$ cat src/rtl/truth_sweep_pkg.sv
// -----------------------------------------------------------------------------
// truth_sweep_pkg
// Shared types and constants for the truth-table sweeper:
//   state_e  : sweep FSM states (IDLE, DRIVE, CHECK, FINISH)
//   MODE_SOP : term mask lists minterms  (mask bit i set -> F(i) = 1)
//   MODE_POS : term mask lists maxterms  (mask bit i set -> F(i) = 0)
//   SETTLE_W : width of the settle down-counter (SETTLE range 0..15)
// -----------------------------------------------------------------------------
package truth_sweep_pkg;

    typedef enum logic [1:0] {
        IDLE   = 2'd0,
        DRIVE  = 2'd1,
        CHECK  = 2'd2,
        FINISH = 2'd3
    } state_e;

    localparam logic MODE_SOP = 1'b0;
    localparam logic MODE_POS = 1'b1;

    localparam int SETTLE_W = 4;

endpackage

$ cat src/rtl/tt_ref_eval.sv
// -----------------------------------------------------------------------------
// tt_ref_eval
// Golden reference for an N_IN-input single-output function described by a
// term list. Purely combinational so it can be dropped into other benches.
// Ports:
//   mask    : term list, bit i belongs to input vector i
//   mode    : MODE_SOP (minterms) or MODE_POS (maxterms)
//   vec     : input vector being evaluated
//   ref_out : expected function value for vec
// -----------------------------------------------------------------------------
module tt_ref_eval
    import truth_sweep_pkg::*;
#(
    parameter int N_IN = 4
) (
    input  logic [(1 << N_IN)-1:0] mask,
    input  logic                   mode,
    input  logic [N_IN-1:0]        vec,
    output logic                   ref_out
);

    logic term_s;

    // Look up the term bit and invert it for maxterm lists.
    always_comb begin
        term_s = mask[vec];
        if (mode == MODE_POS) begin
            ref_out = ~term_s;
        end else begin
            ref_out = term_s;
        end
    end

endmodule

$ cat src/rtl/truth_table_sweeper.sv
// -----------------------------------------------------------------------------
// truth_table_sweeper
// Exhaustive checker for an N_IN-input combinational function. Steps vec_out
// through 0..2^N_IN-1, waits SETTLE cycles per vector, then compares dut_out
// with the reference derived from the latched term mask.
// Ports:
//   clk, reset           : clock, synchronous active-high reset
//   start                : begin a sweep (only honoured in IDLE)
//   mode, term_mask      : term interpretation and list, latched at start
//   hold                 : stall while in DRIVE/CHECK
//   vec_out / dut_out    : vector to the DUT and its response
//   ref_out              : reference value for the current vec_out
//   busy                 : sweep in progress
//   check, mismatch      : compare strobe and failing-compare strobe
//   err_count            : mismatches in the current/last sweep
//   first_err_idx/_vld   : first failing vector
//   done, pass           : end-of-sweep pulse and verdict (held until start)
// -----------------------------------------------------------------------------
module truth_table_sweeper
    import truth_sweep_pkg::*;
#(
    parameter int N_IN   = 4,
    parameter int SETTLE = 1,
    parameter int CNT_W  = N_IN + 1
) (
    input  logic                   clk,
    input  logic                   reset,
    input  logic                   start,
    input  logic                   mode,
    input  logic [(1 << N_IN)-1:0] term_mask,
    input  logic                   hold,
    output logic [N_IN-1:0]        vec_out,
    input  logic                   dut_out,
    output logic                   ref_out,
    output logic                   busy,
    output logic                   check,
    output logic                   mismatch,
    output logic [CNT_W-1:0]       err_count,
    output logic [N_IN-1:0]        first_err_idx,
    output logic                   first_err_vld,
    output logic                   done,
    output logic                   pass
);

    localparam int                  NV       = 1 << N_IN;
    localparam logic [N_IN-1:0]     VEC_LAST = N_IN'(NV - 1);
    localparam logic [SETTLE_W-1:0] SETTLE_V = SETTLE_W'(SETTLE);

    state_e                state_q, state_d;
    logic [N_IN-1:0]       vec_q, vec_d;
    logic [SETTLE_W-1:0]   settle_q, settle_d;
    logic                  mode_q, mode_d;
    logic [NV-1:0]         mask_q, mask_d;
    logic [CNT_W-1:0]      err_q, err_d;
    logic [N_IN-1:0]       fidx_q, fidx_d;
    logic                  fvld_q, fvld_d;
    logic                  busy_q, busy_d;
    logic                  done_q, done_d;
    logic                  pass_q, pass_d;
    logic                  ref_s;
    logic                  check_s;
    logic                  mismatch_s;

    tt_ref_eval #(.N_IN(N_IN)) u_ref (
        .mask    (mask_q),
        .mode    (mode_q),
        .vec     (vec_q),
        .ref_out (ref_s)
    );

    // Sweep FSM: next-state, datapath updates and compare strobes.
    always_comb begin
        state_d    = state_q;
        vec_d      = vec_q;
        settle_d   = settle_q;
        mode_d     = mode_q;
        mask_d     = mask_q;
        err_d      = err_q;
        fidx_d     = fidx_q;
        fvld_d     = fvld_q;
        busy_d     = busy_q;
        done_d     = 1'b0;
        pass_d     = pass_q;
        check_s    = 1'b0;
        mismatch_s = 1'b0;

        case (state_q)
            IDLE: begin
                if (start) begin
                    mode_d   = mode;
                    mask_d   = term_mask;
                    err_d    = {CNT_W{1'b0}};
                    fvld_d   = 1'b0;
                    pass_d   = 1'b0;
                    vec_d    = {N_IN{1'b0}};
                    busy_d   = 1'b1;
                    settle_d = SETTLE_V;
                    state_d  = DRIVE;
                end else begin
                    state_d = IDLE;
                end
            end
            DRIVE: begin
                // The CHECK cycle itself is the last settle cycle, so a
                // count of 1 (or 0) hands over to CHECK.
                if (hold) begin
                    state_d = DRIVE;
                end else if (settle_q <= SETTLE_W'(1)) begin
                    settle_d = {SETTLE_W{1'b0}};
                    state_d  = CHECK;
                end else begin
                    settle_d = settle_q - SETTLE_W'(1);
                    state_d  = DRIVE;
                end
            end
            CHECK: begin
                if (hold) begin
                    state_d = CHECK;
                end else begin
                    check_s    = 1'b1;
                    mismatch_s = (dut_out != ref_s);
                    if (mismatch_s) begin
                        err_d = err_q + CNT_W'(1);
                        if (!fvld_q) begin
                            fidx_d = vec_q;
                            fvld_d = 1'b1;
                        end else begin
                            fidx_d = fidx_q;
                        end
                    end else begin
                        err_d = err_q;
                    end
                    if (vec_q == VEC_LAST) begin
                        state_d = FINISH;
                    end else begin
                        vec_d    = vec_q + N_IN'(1);
                        settle_d = SETTLE_V;
                        // With no settle time the next vector is compared
                        // straight away, giving back-to-back checks.
                        if (SETTLE_V == SETTLE_W'(0)) begin
                            state_d = CHECK;
                        end else begin
                            state_d = DRIVE;
                        end
                    end
                end
            end
            FINISH: begin
                done_d  = 1'b1;
                pass_d  = (err_q == {CNT_W{1'b0}});
                busy_d  = 1'b0;
                state_d = IDLE;
            end
            default: begin
                state_d = IDLE;
            end
        endcase
    end

    // State and result registers with synchronous reset.
    always_ff @(posedge clk) begin
        if (reset) begin
            state_q  <= IDLE;
            vec_q    <= {N_IN{1'b0}};
            settle_q <= {SETTLE_W{1'b0}};
            mode_q   <= MODE_SOP;
            mask_q   <= {NV{1'b0}};
            err_q    <= {CNT_W{1'b0}};
            fidx_q   <= {N_IN{1'b0}};
            fvld_q   <= 1'b0;
            busy_q   <= 1'b0;
            done_q   <= 1'b0;
            pass_q   <= 1'b0;
        end else begin
            state_q  <= state_d;
            vec_q    <= vec_d;
            settle_q <= settle_d;
            mode_q   <= mode_d;
            mask_q   <= mask_d;
            err_q    <= err_d;
            fidx_q   <= fidx_d;
            fvld_q   <= fvld_d;
            busy_q   <= busy_d;
            done_q   <= done_d;
            pass_q   <= pass_d;
        end
    end

    assign vec_out       = vec_q;
    assign ref_out       = ref_s;
    assign busy          = busy_q;
    assign check         = check_s;
    assign mismatch      = mismatch_s;
    assign err_count     = err_q;
    assign first_err_idx = fidx_q;
    assign first_err_vld = fvld_q;
    assign done          = done_q;
    assign pass          = pass_q;

endmodule

$ cat config.mk
export PLATFORM = ihp-sg13g2
export DESIGN_NAME = truth_table_sweeper
export DESIGN_NICKNAME = d
export VERILOG_FILES = /design/src/rtl/truth_sweep_pkg.sv /design/src/rtl/tt_ref_eval.sv /design/src/rtl/truth_table_sweeper.sv
export SDC_FILE = /design/constraint.sdc
export NUM_CORES = 1
export LEC_CHECK = 0
export ABC_AREA = 1
export BUFFER_PORTS_ARGS = -buffer_cell sg13g2_buf_2
export CAP_MARGIN = 20
export CORE_MARGIN = 20
export CORE_UTILIZATION = 30
export DETAILED_ROUTE_END_ITERATION = 16
export REMOVE_ABC_BUFFERS = 1
export SLEW_MARGIN = 15
export SYNTH_ARGS = -nofsm -noshare
export SYNTH_HDL_FRONTEND = slang
export SYNTH_SLANG_ARGS = --single-unit
export TNS_END_PERCENT = 20
$ cat constraint.sdc
create_clock -name clk -period 3.6 [get_ports clk]
set_input_delay 0.72 -clock clk [delete_from_list [all_inputs] [get_ports clk]]
set_output_delay 0.72 -clock clk [all_outputs]
set_load 0.05 [all_outputs]
==> impl_metrics.prom, run 1 <==
# TYPE chip_impl_metric gauge
chip_impl_metric{name="drv_slew",unit=""} 0
chip_impl_metric{name="routed_wl",unit="mm"} 7.66
chip_impl_metric{name="timing.critical_path.fanout_max",unit=""} 8
chip_impl_metric{name="drv_cap",unit=""} 0
chip_impl_metric{name="fmax",unit="GHz"} 0.410
chip_impl_metric{name="drt-vias-per-instance",unit=""} 5.20
chip_impl_metric{name="setup-violations-final",unit=""} 0
chip_impl_metric{name="metal2Wirelength",unit="mm"} 4.03
chip_impl_metric{name="cts_setup_buffers",unit=""} 0
chip_impl_metric{name="fin_area",unit="um2"} 4830
chip_impl_metric{name="clock_power_share",unit="%"} 16.4
chip_impl_metric{name="post-dp-hpwl",unit="mm"} 6.19
chip_impl_metric{name="post_synth_instance_area",unit="um2"} 4040
chip_impl_metric{name="maximum_number_of_pins_on_one_net_before_global_route_repair",unit=""} 9
chip_impl_metric{name="drt-wirelength-per-cell",unit="um"} 20.2
chip_impl_metric{name="first_pass_iters",unit=""} 5
chip_impl_metric{name="cts.clk_slew.worst_paths",unit="ns"} 0.04
chip_impl_info{name="rsz0062_at_grt",value="no"} 1
chip_impl_metric{name="vias",unit=""} 1972
chip_impl_metric{name="setup.reg_to_reg.worst_slack",unit="ns"} 1.85
chip_impl_metric{name="htreeDepth",unit=""} 3
chip_impl_metric{name="route.metal4.wl",unit="um"} 197
chip_impl_metric{name="synth_top_area_share",unit="%"} 48.5
chip_impl_metric{name="final.period_utilization",unit="%"} 67.7
chip_impl_info{name="cts.root.buffer_cell",value="sg13g2_buf_4"} 1
chip_impl_info{name="crit_path_top_delay_cell",value="sg13g2_dfrbpq_1"} 1
chip_impl_info{name="yosysMostFrequentCell",value="sg13g2_inv_1"} 1
chip_impl_metric{name="source_to_sink_clock_delay_at_the_later_pin_of_the_worst_skew_pair",unit="ns"} 0.23
chip_impl_info{name="synth.top_cells.by_count",value="sg13g2_inv_1, sg13g2_dfrbpq_1, sg13g2_a21oi_1"} 1
chip_impl_metric{name="cts_resized",unit=""} 0
chip_impl_info{name="timing.critical_path.mode_cell",value="sg13g2_nand2_2"} 1
chip_impl_metric{name="numCtsBuffers",unit=""} 9
chip_impl_info{name="yosysTopAreaCell",value="sg13g2_dfrbpq_1"} 1
chip_impl_info{name="cts_tree",value="done"} 1
chip_impl_metric{name="timing.clock.skew",unit="ns"} 0.0105
chip_impl_metric{name="p_comb_share",unit="%"} 21.7
chip_impl_metric{name="die_area",unit="um2"} 24400
chip_impl_metric{name="p_int",unit="mW"} 0.867
chip_impl_metric{name="sw_share",unit="%"} 25.8
chip_impl_metric{name="place.gp.congestion",unit=""} 0.488
chip_impl_metric{name="postSynthCellCount",unit=""} 285
chip_impl_metric{name="n_antenna_cell",unit=""} 0
chip_impl_metric{name="gr-usage-all-layers",unit="%"} 4.46
chip_impl_metric{name="crit_arrival",unit="ns"} 1.72
chip_impl_metric{name="gr-total-overflow",unit=""} 0
chip_impl_metric{name="power.total",unit="mW"} 1.17
chip_impl_metric{name="antenna_found_initial",unit=""} 0
chip_impl_metric{name="pin_slew_with_the_least_headroom_to_its_limit",unit="ns"} 0.235
chip_impl_info{name="setup.worst_path.class",value="flip-flop to output pin"} 1
chip_impl_metric{name="die_h",unit="um"} 156
chip_impl_metric{name="ys_seq_area_share",unit="%"} 48.5
chip_impl_metric{name="worst_path_largest_cell_delay",unit="ns"} 0.33
chip_impl_metric{name="buffer_ports.inserted",unit=""} 41
chip_impl_metric{name="hold_slack",unit="ns"} 0.283
chip_impl_info{name="endpoint_kind",value="output pin"} 1
chip_impl_metric{name="synth_area_per_cell",unit="um2"} 14.2
chip_impl_metric{name="final.min_clock_period",unit="ns"} 2.44
chip_impl_metric{name="route.antenna.remaining_nets",unit=""} 0
chip_impl_metric{name="area.growth.synth_to_final",unit="%"} 19.4
chip_impl_metric{name="fp-row-count",unit=""} 30
chip_impl_metric{name="irDropWorstVdd",unit="V"} 0.00282
chip_impl_metric{name="grt_pass1_wl",unit="mm"} 12.1
chip_impl_metric{name="route.detailed.drc",unit=""} 0
chip_impl_info{name="worst_setup_path_start_kind",value="flip-flop"} 1
chip_impl_metric{name="timing.slew.headroom",unit="%"} 90.6
chip_impl_metric{name="total_leakage_power",unit="nW"} 525
chip_impl_info{name="dominantRegCellSynth",value="sg13g2_dfrbpq_1"} 1
chip_impl_metric{name="pwr-share-seq",unit="%"} 61.9
chip_impl_metric{name="clockBufferDepth",unit=""} 2
chip_impl_metric{name="data_required_time_at_the_worst_endpoint",unit="ns"} 2.88
chip_impl_metric{name="floorplan.tapcells",unit=""} 0
chip_impl_metric{name="timing_hold_violations_final",unit=""} 0
chip_impl_metric{name="drive_above_1_share",unit="%"} 20.6
chip_impl_metric{name="total_switching_power",unit="mW"} 0.302
chip_impl_metric{name="tns",unit="ns"} 0
chip_impl_metric{name="fp.coreArea",unit="um2"} 13100
chip_impl_metric{name="final_nets",unit=""} 403
chip_impl_metric{name="io_pins",unit=""} 42
chip_impl_metric{name="dieWidth",unit="um"} 156
chip_impl_metric{name="first_global_vias",unit=""} 2007
chip_impl_metric{name="drc_violation_total_after_the_first_tritonroute_iteration",unit=""} 87
chip_impl_metric{name="post_cts_hold_buffer_count",unit=""} 0
chip_impl_info{name="worstHoldPathType",value="flip-flop to flip-flop"} 1
chip_impl_info{name="worstPathCellList",value="buf_1, nand2_1, nand3_1, nand2_2, nor2_2, nand2_2, nand2_2, nand2_2, nand3_1, nand3_1, inv_1, buf_2"} 1
chip_impl_metric{name="metal3RoutedLength",unit="mm"} 3.44
chip_impl_metric{name="synth_seq_cells",unit=""} 40
chip_impl_info{name="status",value="finished, final reports clean"} 1
chip_impl_metric{name="synth_cell_type_count",unit=""} 24
chip_impl_metric{name="yosys_warnings",unit=""} 1
chip_impl_info{name="yosys-top-cells-area",value="sg13g2_dfrbpq_1, sg13g2_a21oi_1, sg13g2_inv_1"} 1
chip_impl_metric{name="fanout_violations",unit=""} 0
chip_impl_metric{name="post_dp_cell_area",unit="um2"} 4700
chip_impl_metric{name="cts.sink_count",unit=""} 40
chip_impl_metric{name="power_density_over_the_cells",unit="nW/um2"} 242
chip_impl_metric{name="initial_utilization",unit="%"} 30.8
## power by group through the flow
stage	combinational [mW]	clock, mW	sequential, mW
2_1_floorplan	0.156	0	0.750
3_3_place_gp	0.250	0	0.731
3_5_place_dp	0.254	0	0.732
4_1_cts	0.255	0.201	0.725
5_1_grt	0.283	0.218	0.729
6_report	0.253	0.192	0.724
## cells in the final DEF (no fill, tap or decap), drive strengths merged
| cell type | n |
|---|---|
| nand3 | 24 |
| inv | 48 |
| nand3b | 1 |
| nand2b | 4 |
| nor2 | 27 |
| or3 | 1 |
| and3 | 1 |
| tiehi | 40 |
| nand2 | 45 |
| o21ai | 25 |
| buf | 64 |
| nor2b | 7 |
| nand4 | 4 |
| nor4 | 1 |
| nor3 | 7 |
| a221oi | 1 |
| dfrbpq | 40 |
| a21oi | 39 |
## metal layers
layer	track usage, %	part of all wire, %	vias to the layer above
Metal1	-	-	1106
Metal2	11.0	53	835
Metal3	7.09	45	31
Metal4	0.210	2.6	0
Metal5	0	0	-
## state kept, by name, summed over array words and instances, names as in the netlist, 2 cells and up
name           flops
first_err_idx      4
state_q            2
vec_out            4
settle_q           4
mask_q            16
err_count          5
## critical path: cells and delay by family, from the launching register on
kind | cells | cell delay (ns)
buffers and inverters | 3 | 0.47
AND/OR/NAND/NOR | 9 | 0.71
flip-flops | 1 | 0.33
## path summary, 6_finish.rpt
kind / startpoint / to / depth (start not counted)
max: vec_out[2] / mismatch / 12
min: settle_q[3] / settle_q[3] / 2
max reg2reg: vec_out[2] / first_err_idx[0] / 12
min reg2reg: settle_q[3] / settle_q[3] / 2
## through the flow
step,instances,worst slack [ns],util (%)
after detailed placement,370,1.40,35.8
final,379,1.16,36.8
after floorplan,315,1.34,-
after global placement,370,1.44,35.8
after global routing,379,0.989,36.8
after CTS,379,1.14,36.8
## kinds of logic (layout without fill, tap and decap cells)
| family | count (synthesis) | count (layout) | share of synthesized area, % |
|---|---|---|---|
| and+or+nand+nor | 122 | 122 | 26.7 |
| AOI/OAI and AO/OA | 65 | 65 | 14.7 |
| buffers and inverters | 57 | 112 | 9.92 |
| DFF | 40 | 40 | 48.5 |
| other | 1 | 40 | 0.180 |
## layout make-up
type	instances	area, um2
fill	900	8290
timing repair buffer	55	474
tie	40	290
multi-input combinational	187	1670
sequential	40	1960
inverter	48	298
clock buffer	9	131
Note: power is estimated with default switching activity, not from simulation.
==> run 2: changes to the inputs <==
Clock period 3.6 ns to 2 ns, I/O delays scaled along.
==> run 2 against run 1 <==
  * Critical path depth unchanged
  * Utilization increased by 0.47 points
  * Cell count increased by 1.3%
==> impl_metrics.prom, run 2 (synthesized netlist as in run 1, its figures left out) <==
# TYPE chip_impl_metric gauge
chip_impl_metric{name="vias",unit=""} 1995
chip_impl_metric{name="clockBufferDepth",unit=""} 2
chip_impl_metric{name="timing_hold_violations_final",unit=""} 0
chip_impl_metric{name="data_required_time_at_the_worst_endpoint",unit="ns"} 1.60
chip_impl_metric{name="seq_area",unit="um2"} 1960
chip_impl_metric{name="floorplan.tapcells",unit=""} 0
chip_impl_metric{name="post_cts_hold_buffer_count",unit=""} 0
chip_impl_metric{name="metal3_demand_to_capacity_share_in_global_routing",unit="%"} 7.35
chip_impl_metric{name="buffer_ports.inserted",unit=""} 41
chip_impl_metric{name="gr-usage-all-layers",unit="%"} 4.66
chip_impl_metric{name="final_nets",unit=""} 408
chip_impl_info{name="most-common-layout-cells",value="sg13g2_inv_1, sg13g2_buf_2, sg13g2_tiehi, sg13g2_a21oi_1, sg13g2_dfrbpq_1"} 1
chip_impl_metric{name="first_global_vias",unit=""} 2056
chip_impl_metric{name="fp-row-count",unit=""} 30
chip_impl_info{name="grt.busiest_layer",value="Metal2"} 1
chip_impl_info{name="layout.cells.most_common",value="sg13g2_inv_1"} 1
chip_impl_metric{name="first_pass_iters",unit=""} 4
chip_impl_metric{name="drt-wirelength-per-cell",unit="um"} 20.4
chip_impl_metric{name="cts.clk_slew.worst_paths",unit="ns"} 0.05
chip_impl_metric{name="drive_above_1_share",unit="%"} 21.1
chip_impl_info{name="largest-register",value="mask_q"} 1
chip_impl_metric{name="metal2_demand_to_capacity_share_in_global_routing",unit="%"} 11.8
chip_impl_metric{name="largest_register_ff_count",unit=""} 16
chip_impl_metric{name="power_density_over_the_cells",unit="nW/um2"} 432
chip_impl_metric{name="drv_cap",unit=""} 0
chip_impl_metric{name="final.min_clock_period",unit="ns"} 1.87
chip_impl_metric{name="setup-violations-final",unit=""} 0
chip_impl_metric{name="die_area",unit="um2"} 24400
chip_impl_info{name="worstHoldPathType",value="flip-flop to flip-flop"} 1
chip_impl_metric{name="fanout_violations",unit=""} 0
chip_impl_info{name="status",value="finished, final reports clean"} 1
chip_impl_metric{name="source_to_sink_clock_delay_at_the_later_pin_of_the_worst_skew_pair",unit="ns"} 0.23
chip_impl_metric{name="route.detailed.drc",unit=""} 0
chip_impl_metric{name="place_ws",unit="ns"} 0.194
chip_impl_metric{name="htreeDepth",unit=""} 3
chip_impl_info{name="cts_tree",value="done"} 1
chip_impl_metric{name="antenna_found_initial",unit=""} 0
chip_impl_metric{name="irDropWorstVdd",unit="V"} 0.00366
chip_impl_metric{name="timing.critical_path.fanout_max",unit=""} 8
chip_impl_metric{name="timing.clock.skew",unit="ns"} 0.00631
chip_impl_metric{name="route.antenna.remaining_nets",unit=""} 0
chip_impl_metric{name="area.growth.synth_to_final",unit="%"} 20.9
chip_impl_metric{name="dieWidth",unit="um"} 156
chip_impl_info{name="setup.worst_path.class",value="flip-flop to output pin"} 1
chip_impl_metric{name="fmax",unit="GHz"} 0.536
chip_impl_metric{name="cts.sink_count",unit=""} 40
chip_impl_metric{name="numCtsBuffers",unit=""} 9
chip_impl_metric{name="total_leakage_power",unit="nW"} 523
chip_impl_metric{name="n_fill_cell",unit=""} 902
chip_impl_info{name="endpoint_kind",value="output pin"} 1
chip_impl_info{name="worst_setup_path_start_kind",value="flip-flop"} 1
chip_impl_metric{name="place.gp.congestion",unit=""} 0.490
chip_impl_metric{name="post-dp-hpwl",unit="mm"} 6.42
chip_impl_metric{name="crit_arrival",unit="ns"} 1.47
chip_impl_metric{name="pin_slew_with_the_least_headroom_to_its_limit",unit="ns"} 0.225
chip_impl_metric{name="io_pins",unit=""} 42
chip_impl_metric{name="multi_input_area",unit="um2"} 1670
chip_impl_metric{name="fp.coreArea",unit="um2"} 13100
chip_impl_metric{name="global_route.usage.metal4",unit="%"} 0
chip_impl_metric{name="n_antenna_cell",unit=""} 0
chip_impl_metric{name="power.total",unit="mW"} 2.11
chip_impl_metric{name="finalWorstSetupSlack",unit="ns"} 0.134
chip_impl_metric{name="timing.slew.headroom",unit="%"} 91.0
chip_impl_metric{name="maximum_number_of_pins_on_one_net_before_global_route_repair",unit=""} 9
chip_impl_metric{name="drt-vias-per-instance",unit=""} 5.20
chip_impl_metric{name="initial_utilization",unit="%"} 30.8
chip_impl_metric{name="drv_slew",unit=""} 0
chip_impl_info{name="cts.root.buffer_cell",value="sg13g2_buf_4"} 1
chip_impl_metric{name="drc_violation_total_after_the_first_tritonroute_iteration",unit=""} 53
chip_impl_metric{name="routed_wl",unit="mm"} 7.85
chip_impl_metric{name="grt_pass1_wl",unit="mm"} 12.4
chip_impl_metric{name="die_h",unit="um"} 156
chip_impl_metric{name="final.period_utilization",unit="%"} 93.3
chip_impl_metric{name="gr-total-overflow",unit=""} 0
run 2: through the flow:
| step | TNS, ns | utilization (%) | instances | area [um2] | hold WS, ns |
|---|---|---|---|---|---|
| 6_report | 0 | 37.3 | 384 | 4890 | 0.284 |
| 3_3_place_gp | 0 | 35.9 | 371 | 4700 | 0.273 |
| 5_1_grt | -0.00542 | 37.3 | 384 | 4890 | 0.299 |
| 4_1_cts | 0 | 36.9 | 380 | 4840 | 0.288 |
| 2_1_floorplan | 0 | - | 315 | 4220 | 0.256 |
| 3_5_place_dp | 0 | 35.9 | 371 | 4700 | 0.276 |
run 2: repair_timing:
item                                    4_1_cts  5_1_grt
pin swaps                                     0        1
setup buffers                                 0        4
resized for setup                             1        5
cloned                                        0        0
endpoints found under the setup margin        1        1
run 2: metal layers:
metal   part of all wire [%]  routed length [um]  up-vias
Metal1                     -                   -     1117
Metal3                    45                3540       27
Metal4                   1.6                 123        0
Metal2                    53                4180      851
Metal5                     0                   0        -
run 2: path summary, 6_finish.rpt:
path                     from          endpoint  slack [ns]  depth (start not counted)
setup / recovery   vec_out[2]          mismatch        0.13                         12
hold / removal    settle_q[3]       settle_q[3]        0.28                          2
setup reg to reg   vec_out[2]  first_err_idx[3]        0.46                         13
hold reg to reg   settle_q[3]       settle_q[3]        0.28                          2
run 2: where the power goes:
| part | internal (mW) | switching (mW) |
|---|---|---|
| combinational | 0.155 | 0.309 |
| sequential | 1.24 | 0.0610 |
| clock | 0.165 | 0.176 |
run 2: worst max-delay path, cell delays in order (launching register included):
cell and delay [ns]:
sg13g2_dfrbpq_2 0.28, sg13g2_inv_16 0.05, sg13g2_buf_2 0.09, sg13g2_nand2_2 0.04, sg13g2_nand3_1 0.10, sg13g2_nand2_2 0.05, sg13g2_nor2_2 0.04, sg13g2_nand2_2 0.04
sg13g2_nand3_1 0.12, sg13g2_nand3_1 0.08, sg13g2_nand3_1 0.13, sg13g2_inv_1 0.08, sg13g2_buf_4 0.14
run 2: area by class of cell:
class | count | share of cell area (%)
Multi-Input combinational cell | 187 | 34.3
Inverter | 48 | 6.09
Timing Repair Buffer | 60 | 10.9
Tie cell | 40 | 5.94
Sequential cell | 40 | 40.1
Clock buffer | 9 | 2.67
==> run 3: changes to the inputs <==
Settings changed: PLACE_DENSITY set to 0.56.
==> run 3 against run 2 <==
  * Global-route usage decreased by 0.13 points
  * Power fell by 0.28%
  * Critical path depth unchanged
  * Flip-flop and latch count is the same
  * Sequential power hardly changed
  * Cell area shrank 1.1%
==> impl_metrics.prom, run 3 (synthesized netlist as in run 1, its figures left out) <==
# TYPE chip_impl_metric gauge
chip_impl_metric{name="drc_violation_total_after_the_first_tritonroute_iteration",unit=""} 91
chip_impl_metric{name="first_pass_iters",unit=""} 4
chip_impl_metric{name="total_leakage_power",unit="nW"} 527
chip_impl_metric{name="final_nets",unit=""} 403
chip_impl_metric{name="fp.coreArea",unit="um2"} 13100
chip_impl_info{name="largest-register",value="mask_q"} 1
chip_impl_metric{name="htreeDepth",unit=""} 3
chip_impl_metric{name="numPlacedInstances",unit=""} 369
chip_impl_metric{name="setup-violations-final",unit=""} 0
chip_impl_metric{name="numCtsBuffers",unit=""} 9
chip_impl_metric{name="vias",unit=""} 1959
chip_impl_metric{name="route.detailed.drc",unit=""} 0
chip_impl_metric{name="grt_pass1_wl",unit="mm"} 12.1
chip_impl_metric{name="setup.reg_to_reg.worst_slack",unit="ns"} 0.48
chip_impl_metric{name="area.growth.synth_to_final",unit="%"} 19.6
chip_impl_metric{name="io_pins",unit=""} 42
chip_impl_metric{name="timing.slew.headroom",unit="%"} 92.7
chip_impl_metric{name="power_density_over_the_cells",unit="nW/um2"} 436
chip_impl_metric{name="cts.sink_count",unit=""} 40
chip_impl_metric{name="route.metal4.wl",unit="um"} 39
chip_impl_metric{name="finish.utilization",unit="%"} 36.8
chip_impl_metric{name="dieWidth",unit="um"} 156
chip_impl_metric{name="die_h",unit="um"} 156
chip_impl_metric{name="timing.clock.skew",unit="ns"} 0.00306
chip_impl_info{name="cts_tree",value="done"} 1
chip_impl_info{name="worst_setup_path_start_kind",value="flip-flop"} 1
chip_impl_info{name="endpoint_kind",value="output pin"} 1
chip_impl_metric{name="route.antenna.remaining_nets",unit=""} 0
chip_impl_metric{name="crit_arrival",unit="ns"} 1.47
chip_impl_metric{name="drive_above_1_share",unit="%"} 21.6
chip_impl_metric{name="drv_slew",unit=""} 0
chip_impl_metric{name="final.min_clock_period",unit="ns"} 1.87
chip_impl_metric{name="multi_input_area",unit="um2"} 1670
chip_impl_metric{name="irDropWorstVdd",unit="V"} 0.00346
chip_impl_metric{name="post_cts_hold_buffer_count",unit=""} 0
chip_impl_metric{name="tns",unit="ns"} 0
chip_impl_metric{name="n_fill_cell",unit=""} 899
chip_impl_metric{name="die_area",unit="um2"} 24400
chip_impl_metric{name="fmax",unit="GHz"} 0.536
chip_impl_info{name="worstHoldPathType",value="flip-flop to flip-flop"} 1
chip_impl_metric{name="timing_hold_violations_final",unit=""} 0
chip_impl_metric{name="drt-vias-per-instance",unit=""} 5.17
chip_impl_metric{name="fp-row-count",unit=""} 30
chip_impl_info{name="crit_path_top_delay_cell",value="sg13g2_dfrbpq_2"} 1
chip_impl_metric{name="worst-path-buf-inv",unit=""} 4
chip_impl_metric{name="metal2Wirelength",unit="mm"} 3.99
chip_impl_info{name="cp_top_family",value="simple AND/OR/NAND/NOR gates"} 1
chip_impl_metric{name="antenna_found_initial",unit=""} 0
chip_impl_metric{name="post-dp-hpwl",unit="mm"} 6.09
chip_impl_metric{name="clockBufferDepth",unit=""} 2
chip_impl_info{name="worstPathCellList",value="inv_16, buf_1, nand2_2, nand3_1, nand2_2, nor2b_2, nand2_2, nand3_1, nand3_1, nand3_1, inv_1, buf_2"} 1
chip_impl_metric{name="worst_path_largest_cell_delay",unit="ns"} 0.26
chip_impl_metric{name="floorplan.tapcells",unit=""} 0
chip_impl_metric{name="fanout_violations",unit=""} 0
chip_impl_metric{name="final.period_utilization",unit="%"} 93.3
chip_impl_info{name="setup.worst_path.class",value="flip-flop to output pin"} 1
chip_impl_metric{name="initial_utilization",unit="%"} 30.8
chip_impl_info{name="status",value="finished, final reports clean"} 1
chip_impl_metric{name="source_to_sink_clock_delay_at_the_later_pin_of_the_worst_skew_pair",unit="ns"} 0.24
chip_impl_metric{name="gr-usage-all-layers",unit="%"} 4.53
chip_impl_metric{name="gr-total-overflow",unit=""} 0
chip_impl_metric{name="data_required_time_at_the_worst_endpoint",unit="ns"} 1.60
chip_impl_metric{name="metal3RoutedLength",unit="mm"} 3.54
chip_impl_metric{name="n_antenna_cell",unit=""} 0
chip_impl_metric{name="buffer_ports.inserted",unit=""} 41
chip_impl_metric{name="hold_slack",unit="ns"} 0.283
chip_impl_metric{name="maximum_number_of_pins_on_one_net_before_global_route_repair",unit=""} 9
chip_impl_info{name="rsz0062_at_grt",value="no"} 1
chip_impl_info{name="timing.critical_path.mode_cell",value="sg13g2_nand3_1"} 1
chip_impl_metric{name="finalWorstSetupSlack",unit="ns"} 0.133
chip_impl_metric{name="place.gp.congestion",unit=""} 0.486
chip_impl_metric{name="first_global_vias",unit=""} 2048
chip_impl_metric{name="finalNonFillerCells",unit=""} 379
chip_impl_metric{name="place_ws",unit="ns"} 0.157
chip_impl_metric{name="largest_register_ff_count",unit=""} 16
chip_impl_metric{name="timing.critical_path.fanout_max",unit=""} 7
chip_impl_metric{name="routed_wl",unit="mm"} 7.57
chip_impl_metric{name="cts.clk_slew.worst_paths",unit="ns"} 0.04
chip_impl_metric{name="drv_cap",unit=""} 0
chip_impl_metric{name="seq_area",unit="um2"} 1960
chip_impl_metric{name="drt-wirelength-per-cell",unit="um"} 20.0
chip_impl_metric{name="pin_slew_with_the_least_headroom_to_its_limit",unit="ns"} 0.183
chip_impl_info{name="most-common-layout-cells",value="sg13g2_inv_1, sg13g2_buf_2, sg13g2_tiehi, sg13g2_a21oi_1, sg13g2_dfrbpq_1"} 1
chip_impl_info{name="cts.root.buffer_cell",value="sg13g2_buf_4"} 1
[run 3: cell count changes in the layout (fill, tap and decap cells not counted)]
cell             previous run  this run
sg13g2_buf_8                1         0
sg13g2_buf_2               41        43
sg13g2_buf_1               17        12
sg13g2_buf_4               10         9
sg13g2_dfrbpq_1            39        38
sg13g2_dfrbpq_2             1         2
[run 3: report_power, final]
group	total, mW	switching, mW	internal, mW
Clock	0.348	0.182	0.165
Sequential	1.30	0.0582	1.24
Combinational	0.455	0.304	0.151
[run 3: metal layers]
layer / track usage, % / part of all wire [%] / vias up
Metal1: - / - / 1101
Metal2: 11.1 / 53 / 848
Metal3: 7.46 / 47 / 10
Metal4: 0 / 0.51 / 0
Metal5: 0 / 0 / -
[run 3: worst paths after layout]
path                     from                to  depth (start not counted)
setup / recovery   vec_out[2]          mismatch                         12
hold / removal    settle_q[3]       settle_q[3]                          2
setup reg to reg   vec_out[2]  first_err_idx[1]                         12
hold reg to reg   settle_q[3]       settle_q[3]                          2
[run 3: area by class of cell]
cell class	count	share of cell area (%)
Timing Repair Buffer	55	9.87
Inverter	48	6.16
Sequential cell	40	40.6
Tie cell	40	6.01
Clock buffer	9	2.70
Multi-Input combinational cell	187	34.6
[run 3: repair_timing]
action	in CTS	in global routing
setup endpoints to repair	1	1
endpoints found under the hold margin	0	0
resized for setup	2	1
gates cloned	0	0
setup buffers	0	1
[run 3: metrics by stage]
step / power, mW / cell area (um2)
final: 2.11 / 4830
after global routing: 2.22 / 4830
after CTS: 2.12 / 4820
after detailed placement: 1.77 / 4690
after global placement: 1.77 / 4690
after floorplan: 1.63 / 4220
[run 3: tightest hold or removal path, stage by stage, from the launching register on]
cell and delay, ns:
sg13g2_dfrbpq_1 0.18, sg13g2_o21ai_1 0.04, sg13g2_nor2_1 0.03
